**src/rtl/regfile_write_arbiter.sv**
```systemverilog
// Register-file write arbiter with pending-write scoreboard.
//
// Two writeback sources, ALU and load unit (MEM), compete for one
// register-array write port. A grant is combinational from the valids and
// the last granted requester. Accepted writes appear on the registered
// store_* port one cycle later. Writes to x0 are accepted and then dropped.
// The scoreboard marks a destination busy at issue and clears it at
// writeback. A set on the same edge as a clear of the same register wins.
//
// Ports
//   clk, reset_n                 sole clock; asynchronous active-low reset
//   alu_valid/ready/rd/data      ALU writeback request and handshake
//   mem_valid/ready/rd/data      load-unit writeback request and handshake
//   iss_valid, iss_rd            issue marker that sets busy[iss_rd]
//   rs1, rs2, hazard             source-operand query against busy
//   busy                         pending-write scoreboard, bit 0 tied low
//   store_en/sel/data            registered register-array write port
//
// Arbitration state
//   last_grant | meaning
//   GNT_ALU    | ALU took the most recent transfer
//   GNT_MEM    | MEM took the most recent transfer (reset value)

module regfile_write_arbiter #(
   parameter int RR_EN = 1
) (
   input  logic        clk,
   input  logic        reset_n,
   input  logic        alu_valid,
   output logic        alu_ready,
   input  logic [4:0]  alu_rd,
   input  logic [31:0] alu_data,
   input  logic        mem_valid,
   output logic        mem_ready,
   input  logic [4:0]  mem_rd,
   input  logic [31:0] mem_data,
   input  logic        iss_valid,
   input  logic [4:0]  iss_rd,
   input  logic [4:0]  rs1,
   input  logic [4:0]  rs2,
   output logic        hazard,
   output logic [31:0] busy,
   output logic        store_en,
   output logic [4:0]  store_sel,
   output logic [31:0] store_data
);

   typedef enum logic {
      GNT_ALU = 1'b0,
      GNT_MEM = 1'b1
   } grant_t;

   grant_t      last_grant;
   grant_t      last_grant_nxt;
   logic        grant_alu;
   logic        grant_mem;
   logic        xfer;
   logic [4:0]  xfer_rd;
   logic [31:0] xfer_data;
   logic [31:1] busy_q;
   logic [31:1] busy_nxt;

   // Readies are gated by reset_n so they read low during reset.
   always_comb begin
      grant_alu      = 1'b0;
      grant_mem      = 1'b0;
      last_grant_nxt = last_grant;
      if (reset_n) begin
         if (alu_valid && mem_valid) begin
            if (RR_EN != 0 && last_grant == GNT_MEM) grant_alu = 1'b1;
            else                                     grant_mem = 1'b1;
         end else begin
            grant_alu = alu_valid;
            grant_mem = mem_valid;
         end
      end
      if (grant_alu)      last_grant_nxt = GNT_ALU;
      else if (grant_mem) last_grant_nxt = GNT_MEM;
   end

   assign alu_ready = grant_alu;
   assign mem_ready = grant_mem;
   assign xfer      = grant_alu | grant_mem;
   assign xfer_rd   = grant_mem ? mem_rd   : alu_rd;
   assign xfer_data = grant_mem ? mem_data : alu_data;

   // Issue set is applied after the writeback clear, so set wins on a tie.
   always_comb begin
      busy_nxt = busy_q;
      for (int r = 1; r < 32; r++) begin
         if (xfer && xfer_rd == 5'(r))        busy_nxt[r] = 1'b0;
         if (iss_valid && iss_rd == 5'(r))    busy_nxt[r] = 1'b1;
      end
   end

   assign busy   = {busy_q, 1'b0};
   assign hazard = busy[rs1] | busy[rs2];

   always_ff @(posedge clk or negedge reset_n) begin
      if (!reset_n) begin
         last_grant <= GNT_MEM;
         busy_q     <= '0;
         store_en   <= 1'b0;
         store_sel  <= '0;
         store_data <= '0;
      end else begin
         last_grant <= last_grant_nxt;
         busy_q     <= busy_nxt;
         store_en   <= xfer && (xfer_rd != 5'd0);
         // x0 writes are dropped, so the write port keeps its last values.
         if (xfer && xfer_rd != 5'd0) begin
            store_sel  <= xfer_rd;
            store_data <= xfer_data;
         end
      end
   end

endmodule

```
**config.mk**
```make
export PLATFORM = ihp-sg13g2
export DESIGN_NAME = regfile_write_arbiter
export DESIGN_NICKNAME = d
export VERILOG_FILES = /design/src/rtl/regfile_write_arbiter.sv
export SDC_FILE = /design/constraint.sdc
export NUM_CORES = 1
export LEC_CHECK = 0
export BUFFER_PORTS_ARGS = -buffer_cell sg13g2_buf_2
export CORE_UTILIZATION = 46
export DETAILED_ROUTE_END_ITERATION = 10
export PLACE_DENSITY_LB_ADDON = 0.1
export SLEW_MARGIN = 10
export SYNTH_ARGS = -nofsm -noshare
export SYNTH_HDL_FRONTEND = slang
export SYNTH_SLANG_ARGS = --single-unit
```
**constraint.sdc**
```tcl
create_clock -name clk -period 1.5 [get_ports clk]
set_input_delay 0.3 -clock clk [delete_from_list [all_inputs] [get_ports clk]]
set_output_delay 0.3 -clock clk [all_outputs]
set_load 0.05 [all_outputs]
```
==> results of run 1 <==
cells by family after synthesis:
kind of cell,after synthesis,synth area share [%]
flip-flops,70,44.05
multiplexers,89,23.72
AND/OR/NAND/NOR,128,14.75
buffers and inverters,63,7.364
other,1,0.09322
AO/OA/AOI/OAI,74,10.02
stage by stage:
| stage | area (um2) | std cells |
|---|---|---|
| after floorplan | 7818 | 425 |
| after global placement | 9507 | 618 |
| after detailed placement | 9507 | 618 |
| after CTS | 10000 | 646 |
| after global routing | 10060 | 649 |
| final | 10060 | 649 |
registers in the layout (all words and copies together), names as in the netlist:
signal	count
store_data	32
busy_q	31
store_en	1
store_sel	5
last_grant	1
placed cells by master, fill, tap and decap left out, drive strengths merged, types with 3 or more instances in the layout:
cell type,netlist,final
inv,38,48
nand4,7,7
and2,12,12
nor2b,15,15
nand2b,8,8
or4,4,4
o21ai,36,36
a221oi,6,6
a22oi,3,3
nor2,15,15
a21oi,11,11
nand3,8,8
buf,25,239
nor3,20,20
dfrbpq,70,70
mux2,78,78
nand2,32,32
and4,3,3
a21o,18,18
mux4,11,11
synth_stat cells, drive strengths merged (11+ instances only):
cell type and count:
mux2 78, dfrbpq 70, inv 38, o21ai 36
nand2 32, buf 25, nor3 20, a21o 18
nor2 15, nor2b 15, and2 12, a21oi 11
mux4 11
metal layers:
metal | wire length (um) | part of all wire, %
Metal4 | 508 | 2.7
Metal5 | 0 | 0
Metal3 | 8133 | 44
Metal2 | 9851 | 53
critical path, delay by kind of cell (launching register included):
family,cells,cell delay [ns]
AND/OR/NAND/NOR,1,0.09
buffers and inverters,2,0.22
multiplexers,1,0.20
AO/OA/AOI/OAI,2,0.20
flip-flops,1,0.21
final timing paths:
check,to,slack [ns],cells past startpoint
max,hazard,-0.05,6
min,last_grant,0.19,3
max reg2reg,busy_q[16],0.18,8
min reg2reg,store_sel[4],0.31,1
max in group asynchronous,busy_q[6],0.39,5
min in group asynchronous,store_data[23],0.56,3
final cells by class:
type	count	share of cell area, %
multi-input cells	291	37.80
flip-flops and latches	70	34.41
repair buffers	222	21.13
clock buffers	17	3.898
inverters	38	2.147
clock inverters	10	0.5413
tie cells	1	0.07218
report_power, final:
part / switching [mW] / internal (mW)
Clock: 0.513 / 0.823
Sequential: 0.206 / 3.00
Combinational: 1.18 / 0.740
Total: 1.90 / 4.57
what timing repair did:
action                     CTS  global route
setup buffers                1             3
hold endpoints to repair     0             0
hold buffers                 0             0
resized for setup           18             7
pin swaps                    4             7
setup endpoints to repair    2             2
==> implementation parameters, run 1 <==
Parameter                              Value

Synth
  Predominant post-synthesis flop cell ... sg13g2_dfrbpq_1
  Number of warnings printed during yosys synthesis ... 1
  Post-synthesis instance area ... 0.007786 mm2
  Fraction of synthesized cell area taken by the top area cell type ... 44.05%
  Net count after synthesis ... 519
  Distinct cell type count after synthesis ... 34
  Leading post-synthesis cells by cell area ... sg13g2_dfrbpq_1, sg13g2_mux2_1, sg13g2_mux4_1
  Proportion of synthesized chip area in sequential cells ... 44.05%
  Number of synthesized register bits ... 70
  Synth Area per Inst ... 18.32 um2
  Leading area contributor after synthesis ... sg13g2_dfrbpq_1
  Cells after Synth ... roughly 430

Pwr
  Leakage power ... 479.9 nW
  Power density cells ... about 640 mW/mm2
  Total power consumption of the routed design ... about 6.5 mW
  Worst vdd rail ir drop ... between 10 and 15 mV

Critical path
  Startpoint of the most critical register-to-register path ... last_grant
  Maximum cell stage delay along the critical path ... 0.21 ns
  Cells traversed along the worst timing path ... inv_1 -> mux4_1 -> a22oi_1 -> nand3_1 -> o21ai_1 -> buf_4
  Top fanout value on the critical path ... 3
  Slowest-stage cell, CP ... sg13g2_dfrbpq_1
  Kind of end point of the critical path ... primary output
  WP data required ... 1.20 ns
  Critical path startpoint category ... register
  CP Launch Point ... busy_q[11]
  Critical path class ... register to primary output
  Critical Path AT ... 1.25 ns

Route
  Total detailed-routing wirelength ... 18490 um
  Number of remaining DRC errors ... 0
  Detail Route Antenna Nets ... 0
  Via count ... 3815
  Routed via count divided by cell count ... 5.878
  Post-detailed-route wirelength per cell ... 28.49 um
  DRT Pass-1 Iters ... 4
  Drt initial violations ... around 190

GRT
  First-pass GRT wire length ... 28180 um
  Pin count of the biggest net entering global routing ... 17
  Layer with the highest usage ... Metal2
  Initial antenna violation count ... 0
  Via count of the first global-routing pass ... 4112
  Metal3 demand-to-capacity share in global routing ... around 15%
  Gr ovfl total ... 0
  Metal2 Track Usage GR ... 23.72%
  Grt Metal4 use ... 0.1353%
  Global router's overall resource usage ... 9.374%

Timing
  Number of hold violations in the final report ... 0
  Final critical-path required period ... between 1.5 and 2 ns
  Fmax ... 645.3 MHz
  Slew at the pin closest to its max-slew limit ... about 0.32 ns
  Final Cycle Share ... 103.3%
  Pins Over Slew Limit ... 0
  Rel. slew slack ... 87.15%
  Setup skew after layout ... 0.005423 ns
  RSZ-0062 raised after global routing ... yes
  Worst-case hold slack ... 0.1887 ns
  Max-fanout violation count ... 1
  Final Setup Violations ... 1
  Total negative setup slack ... -0.04964 ns
  Setup slack of the critical path after layout ... -0.04964 ns

Floorplanning
  Well-tap cell count ... 0
  Area of the die ... between 0.02 and 0.03 mm2
  Effective utilization at floorplan ... between 40% and 50%
  Die H ... around 170 um
  Area of the core ... 0.01666 mm2
  Number of core rows ... 34
  Num ports ... 167
  Die boundary width ... 165.1 um

CTS
  CTS tree ... built
  Largest buffer count on any clock path ... 2
  Clock latency at the later pin of the worst-skew pair ... around 0.33 ns
  TritonCTS buffer count ... 17
  Maximum level of the CTS H-tree ... 4
  Clk slew on worst S/H paths ... 0.03 ns
  CTS sink cnt ... 70
  Clock Tree Root ... sg13g2_buf_4

Final layout
  Number of diodes ... 0
  Utilization after layout ... roughly three fifths
  Layout cell share with drive strength beyond 1 ... between 30% and 40%
  Area growth from synthesis to layout ... 29.15%
  Storage element area ... 0.003460 mm2
  Area of combinational cells with multiple inputs ... approximately 0.0038 mm2
  Number of fill cells in the layout ... between 800 and 900
  Net total in the final layout ... around 740

Min path
  Type of the most critical hold path ... input port to register
  Worst hold path startpoint ... alu_valid

Job
  Maximum capacitance violations ... 0

Place
  Routability-driven placement congestion ratio ... 0.5751
  PortBufs ... 165
  Worst setup slack before clock tree synthesis ... -0.02173 ns
  Post-detail-place hpwl ... 15460 um

Run status
  Failing checks ... max-fanout violations, negative setup slack
  Result of the run ... finished with violations
Note: power is estimated with default switching activity, not from simulation.
==> run 2, diff against run 1 <==
ABC_AREA = 1   (was not set)
==> implementation parameters, run 2 <==
Parameter                              Value

Synth
  Leading area contributor after synthesis ... sg13g2_dfrbpq_1
  Share of cell area taken by muxes after synthesis ... about 7.4%
  Main combinational cell family by area after synthesis ... simple AND/OR/NAND/NOR gates
  Net count after synthesis ... approximately 650
  Number of warnings printed during yosys synthesis ... 1
  Leading post-synthesis cells by cell area ... sg13g2_dfrbpq_1, sg13g2_nand2_1, sg13g2_nand3_1
  Predominant post-synthesis flop cell ... sg13g2_dfrbpq_1
  Most frequent cell after synthesis ... sg13g2_nand2_1
  Parity-gate share of the synthesized area counting xor and xnor cells ... 0%
  Post-synthesis instance area ... 0.007871 mm2
  Synth Area per Inst ... 14.06 um2
  Fraction of synthesized cell area taken by the top area cell type ... 43.57%
  Most frequent cells after synthesis ... sg13g2_nand2_1, sg13g2_nand3_1, sg13g2_dfrbpq_1, sg13g2_o21ai_1, sg13g2_inv_1
  Number of synthesized register bits ... 70
  Proportion of synthesized chip area in sequential cells ... 43.57%
  Distinct cell type count after synthesis ... 20
  Compound-cell area share of the yosys netlist ... ~5.9%
  Post-synthesis simple-gate area fraction ... 35.18%
  Cells after Synth ... 560

Route
  Total detailed-routing wirelength ... 19880 um
  DRT Pass-1 Iters ... 4
  Drt initial violations ... approximately 220
  Number of remaining DRC errors ... 0
  Post-detailed-route wirelength per cell ... roughly 24 um
  Via count ... 4522
  Detail Route Antenna Nets ... 0
  Routed via count divided by cell count ... 5.555

Run status
  Failing checks ... max-fanout violations
  Result of the run ... finished with violations

Timing
  Rel. slew slack ... a little under nine tenths
  RSZ-0062 raised after global routing ... yes
  Slew at the pin closest to its max-slew limit ... around 0.36 ns
  Fmax ... 679.8 MHz
  Final Cycle Share ... 98.06%
  Setup skew after layout ... between 0.003 and 0.004 ns
  Final Setup Violations ... 0
  Total negative setup slack ... 0 ns
  Final critical-path required period ... 1.471 ns
  Max-fanout violation count ... 1
  Pins Over Slew Limit ... 0
  Number of hold violations in the final report ... 0

Critical path
  Top fanout value on the critical path ... 4
  Dominant cell type by count on the critical path ... sg13g2_nand3_1
  Critical path class ... register to primary output
  RR Endpoint ... store_data[20]
  Slowest-stage cell, CP ... sg13g2_dfrbpq_1
  Worst R2R Path Depth ... 11
  Critical path startpoint category ... register
  Kind of end point of the critical path ... primary output
  CP Launch Point ... busy_q[23]
  Maximum cell stage delay along the critical path ... 0.21 ns
  WP data required ... roughly 1.2 ns
  Critical Path AT ... around 1.2 ns
  Startpoint of the most critical register-to-register path ... last_grant
  Setup slack of the most critical reg-to-reg path ... roughly 0.12 ns
  Cells traversed along the worst timing path ... nand2b_1 -> nand2_1 -> nand3_1 -> nand3_1 -> nand3_1 -> nand2_1 -> nand2_2 -> buf_8

Floorplanning
  Die boundary width ... approximately 170 um
  Die H ... approximately 170 um
  Area of the core ... 0.01672 mm2
  Well-tap cell count ... 0
  Effective utilization at floorplan ... 47.08%
  Area of the die ... 0.02749 mm2
  Num ports ... 167
  Number of core rows ... 34

GRT
  First-pass GRT wire length ... 30630 um
  Via count of the first global-routing pass ... between 4000 and 5000
  Gr ovfl total ... 0
  Global router's overall resource usage ... a little under 10%
  Pin count of the biggest net entering global routing ... 17
  Initial antenna violation count ... 0

Min path
  Worst hold path depth ... 4
  Worst Hold End ... busy_q[1]
  Worst hold path startpoint ... iss_rd[4]
  Type of the most critical hold path ... input port to register

CTS
  Largest buffer count on any clock path ... 2
  CTS tree ... built
  Clock latency at the later pin of the worst-skew pair ... 0.33 ns
  Number of hold-repair buffers added at the cts stage ... 0
  Clock Tree Root ... sg13g2_buf_4
  Maximum level of the CTS H-tree ... 4
  Clk slew on worst S/H paths ... approximately 0.03 ns
  CTS sink cnt ... 70
  TritonCTS buffer count ... 17

Final layout
  Largest Register ... store_data
  Finished Cell Area ... 0.01048 mm2
  Number of flip-flops under the largest register name ... 32
  Number of diodes ... 0
  Most used cells in the layout excluding fill and tap cells ... sg13g2_buf_2, sg13g2_nand2_1, sg13g2_nand3_1
  Utilization after layout ... 62.68%
  Layout cell share with drive strength beyond 1 ... 33.42%
  Biggest regs ... store_data x32, busy_q x31, store_sel x5
  Most common cell after layout, fill and taps aside ... sg13g2_buf_2
  Net total in the final layout ... 900
  Number of fill cells in the layout ... 919
  Area growth from synthesis to layout ... 33.13%
  Count of placed standard cells in the final layout, fillers left out ... 814

Place
  Routability-driven placement congestion ratio ... 0.5721
  PortBufs ... 165
  Post-detailed-placement cell area ... 0.009818 mm2
  Post-detail-place hpwl ... 16360 um
  Number of placed instances, taps included ... between 700 and 800

Pwr
  Leakage power ... about 450 nW
  Worst vdd rail ir drop ... 14.41 mV
  Total power consumption of the routed design ... 6.933 mW
  Power density cells ... 661.6 mW/mm2

Job
  Maximum capacitance violations ... 0
## run 2: cell types whose count changed in the layout (fill, tap and decap cells not counted), sizes merged, moves of 5 or more
cell / delta
nand2b: +6
nand4: -7
nand3: +95
and2: -12
nor3: -20
buf: +38
nor2: +5
a221oi: -6
mux4: -11
nor2b: -10
nand2: +161
mux2: -46
a21o: -17
## run 2: report_power, final
group / switching, mW / internal, mW
Sequential: 0.276 / 3.16
Clock: 0.517 / 0.822
Combinational: 1.41 / 0.744
## run 2: worst max-delay path, delay by kind of cell (launching register included)
kind / cells / cell delay, ns
DFF: 1 / 0.21
buffers and inverters: 1 / 0.09
and+or+nand+nor: 7 / 0.54
## run 2: worst max-delay path by stage
| stage | end | depth (start not counted) | slack [ns] |
|---|---|---|---|
| final | hazard | 8 | 0.03 |
| after global routing | hazard | 9 | -0.06 |
| after CTS | hazard | 9 | 0.003 |
| after detailed placement | store_data[12] | 12 | -0.1 |
| after global placement | store_data[15] | 11 | -0.03 |
| after floorplan | hazard | 10 | 0.06 |
## run 2: area by class of cell
class,instances,area (um2),share of cell area [%]
clock buffers,17,391.9,3.740
clock inverters,10,54.43,0.5195
inverters,36,206.8,1.974
multi-input cells,420,3845,36.69
flip-flops and latches,70,3464,33.06
tie cells,1,7.258,0.06926
repair buffers,260,2509,23.95
## run 2: cells by family after synthesis
group	count (synthesis)
other	1
muxes	32
and+or+nand+nor	337
buffers and inverters	69
DFF	70
AOI/OAI and AO/OA	51
## run 2: metrics by stage
step                      hold slack [ns]  setup slack, ns
after CTS                          0.2301         0.002757
final                              0.2442          0.02906
after floorplan                    0.3218          0.06485
after global routing               0.2244         -0.06275
after global placement             0.2741         -0.02927
after detailed placement           0.2777         -0.09984
## run 2: what timing repair did
| item | CTS | global route |
|---|---|---|
| endpoints found under the hold margin | 0 | 0 |
| gates resized for setup | 3 | 32 |
| setup endpoints to repair | 1 | 38 |
| pin swaps | 0 | 18 |
| setup buffers | 0 | 16 |
## run 2: metal layers
| layer | part of all wire [%] | vias up | global-route usage [%] | wire length [um] |
|---|---|---|---|---|
| Metal5 | 0.17 | - | 0 | 33 |
| Metal1 | - | 2379 | - | - |
| Metal3 | 43 | 122 | 14.89 | 8515 |
| Metal4 | 4.0 | 2 | 0 | 792 |
| Metal2 | 53 | 2019 | 25.09 | 10530 |
==> run 3, diff against run 2 <==
--- a/config.mk
+++ b/config.mk
@@ -15,2 +15,3 @@
 export SYNTH_HDL_FRONTEND = slang
 export SYNTH_SLANG_ARGS = --single-unit
+export TNS_END_PERCENT = 50
==> constraint.sdc (replaced) <==
create_clock -name clk -period 1.5 [get_ports clk]
set_input_delay 0.15 -clock clk [delete_from_list [all_inputs] [get_ports clk]]
set_output_delay 0.15 -clock clk [all_outputs]
set_load 0.05 [all_outputs]
==> implementation parameters, run 3 (synthesis gave the netlist of run 2 again) <==
Parameter                              Value

Route
  Post-detailed-route wirelength per cell ... 25.18 um
  Total detailed-routing wirelength ... 19710 um
  Routed via count divided by cell count ... between 5 and 6
  DRT Pass-1 Iters ... 4
  Drt initial violations ... 203
  Via count ... 4444
  Detail Route Antenna Nets ... 0
  WL Metal2 ... 10250 um
  Top Layer Used ... Metal4
  Routed length on Metal3 ... 8948 um
  Number of remaining DRC errors ... 0
  Routed length on Metal4 ... 517 um

Timing
  Rel. slew slack ... about 86%
  Final Cycle Share ... 92.67%
  Setup skew after layout ... 0.003602 ns
  Slew at the pin closest to its max-slew limit ... about 0.36 ns
  Final critical-path required period ... between 1 and 1.5 ns
  Fmax ... 719.4 MHz
  Pins Over Slew Limit ... 0
  Final Setup Violations ... 0
  Number of hold violations in the final report ... 0
  Worst-case hold slack ... 0.08383 ns
  Max-fanout violation count ... 1

Final layout
  Area growth from synthesis to layout ... 26.63%
  Layout cell share with drive strength beyond 1 ... between 20% and 30%
  Largest Register ... store_data
  Number of flip-flops under the largest register name ... 32
  Net total in the final layout ... 869
  Most common cell after layout, fill and taps aside ... sg13g2_buf_2
  Finished Cell Area ... 0.009967 mm2
  Number of fill cells in the layout ... 948
  Number of diodes ... 0
  Most used cells in the layout excluding fill and tap cells ... sg13g2_buf_2, sg13g2_nand2_1, sg13g2_nand3_1
  Biggest regs ... store_data x32, busy_q x31, store_sel x5

GRT
  Initial antenna violation count ... 0
  Via count of the first global-routing pass ... between 4000 and 5000
  First-pass GRT wire length ... 30420 um
  Gr ovfl total ... 0
  Pin count of the biggest net entering global routing ... 17
  Global router's overall resource usage ... about 9.7%

Min path
  Type of the most critical hold path ... input port to register

Run status
  Result of the run ... finished with violations
  Failing checks ... max-fanout violations

Place
  PortBufs ... between 150 and 200
  Post-detail-place hpwl ... 16350 um
  Post-detailed-placement cell area ... around 0.0094 mm2
  Routability-driven placement congestion ratio ... 0.5842

Pwr
  Total power consumption of the routed design ... 6.801 mW
  Worst vdd rail ir drop ... about 11 mV
  Leakage power ... between 400 and 500 nW
  Power density cells ... 682.3 mW/mm2

Floorplanning
  Well-tap cell count ... 0
  Die H ... 165.8 um
  Num ports ... 167
  Effective utilization at floorplan ... 47.08%
  Area of the die ... about 0.027 mm2
  Area of the core ... 0.01672 mm2
  Die boundary width ... 165.8 um
  Number of core rows ... 34

Job
  Maximum capacitance violations ... 0

Critical path
  Critical Path AT ... 1.24 ns
  Critical path class ... register to primary output
  WP data required ... 1.35 ns
  Top fanout value on the critical path ... 4
  Kind of end point of the critical path ... primary output
  Critical path startpoint category ... register

CTS
  Clk slew on worst S/H paths ... 0.04 ns
  TritonCTS buffer count ... 17
  CTS sink cnt ... 70
  Clock latency at the later pin of the worst-skew pair ... 0.34 ns
  Maximum level of the CTS H-tree ... 4
  CTS tree ... built
  Largest buffer count on any clock path ... 2
  Number of hold-repair buffers added at the cts stage ... 0
  Clock Tree Root ... sg13g2_buf_4
==> run 3: repair_timing <==
item,4_1_cts,5_1_grt
setup buffers,0,2
gates resized for setup,0,11
setup endpoints to repair,0,42
==> run 3: worst max-delay path, stage by stage (launching register included) <==
cell             delay (ns)
sg13g2_dfrbpq_1        0.24
sg13g2_inv_1           0.05
sg13g2_o21ai_1         0.10
sg13g2_nand3_1         0.13
sg13g2_nand2_1         0.06
sg13g2_nand2_1         0.06
sg13g2_nand2b_1        0.04
sg13g2_nand2_1         0.05
sg13g2_nand2_1         0.04
sg13g2_buf_4           0.12
==> run 3: area by class of cell <==
class | instances | area, um2 | area share [%]
multi-input cells | 420 | 3827 | 38.39
flip-flops and latches | 70 | 3429 | 34.41
repair buffers | 229 | 2061 | 20.68
clock buffers | 17 | 391.9 | 3.932
inverters | 36 | 196.0 | 1.966
clock inverters | 10 | 54.43 | 0.5461
tie cells | 1 | 7.258 | 0.07282
==> run 3: path summary, 6_finish.rpt <==
| check | from | end | slack, ns | cells after the start |
|---|---|---|---|---|
| setup / recovery | busy_q[3] | hazard | 0.11 | 9 |
| hold / removal | alu_valid | last_grant | 0.08 | 4 |
| setup reg to reg | last_grant | store_data[2] | 0.12 | 13 |
| hold reg to reg | store_data[11] | store_data[11] | 0.29 | 2 |
| max in group asynchronous | reset_n | busy_q[12] | 0.49 | 5 |
| min in group asynchronous | reset_n | last_grant | 0.19 | 2 |
==> run 3: power by group <==
part	total [mW]	switching (mW)	internal (mW)
sequential	3.40	0.272	3.13
combinational	2.04	1.38	0.657
clock	1.37	0.542	0.824
total	6.80	2.19	4.61
==> run 3: per-layer routing <==
layer	up-vias	track usage [%]
Metal1	2323	-
Metal5	-	0
Metal3	92	15.08
Metal4	0	0.2793
Metal2	2029	24.48
==> run 3: through the flow <==
step / setup TNS, ns / setup slack, ns / std cells / utilization (%)
floorplan: 0 / 0.09121 / 560 / -
global placement: 0 / 0.1094 / 753 / 56.46
detailed placement: -0.2331 / -0.04748 / 754 / 56.50
CTS: 0 / 0.08996 / 781 / 59.17
global route: -0.01455 / -0.01398 / 783 / 59.62
finish: 0 / 0.1099 / 783 / 59.62
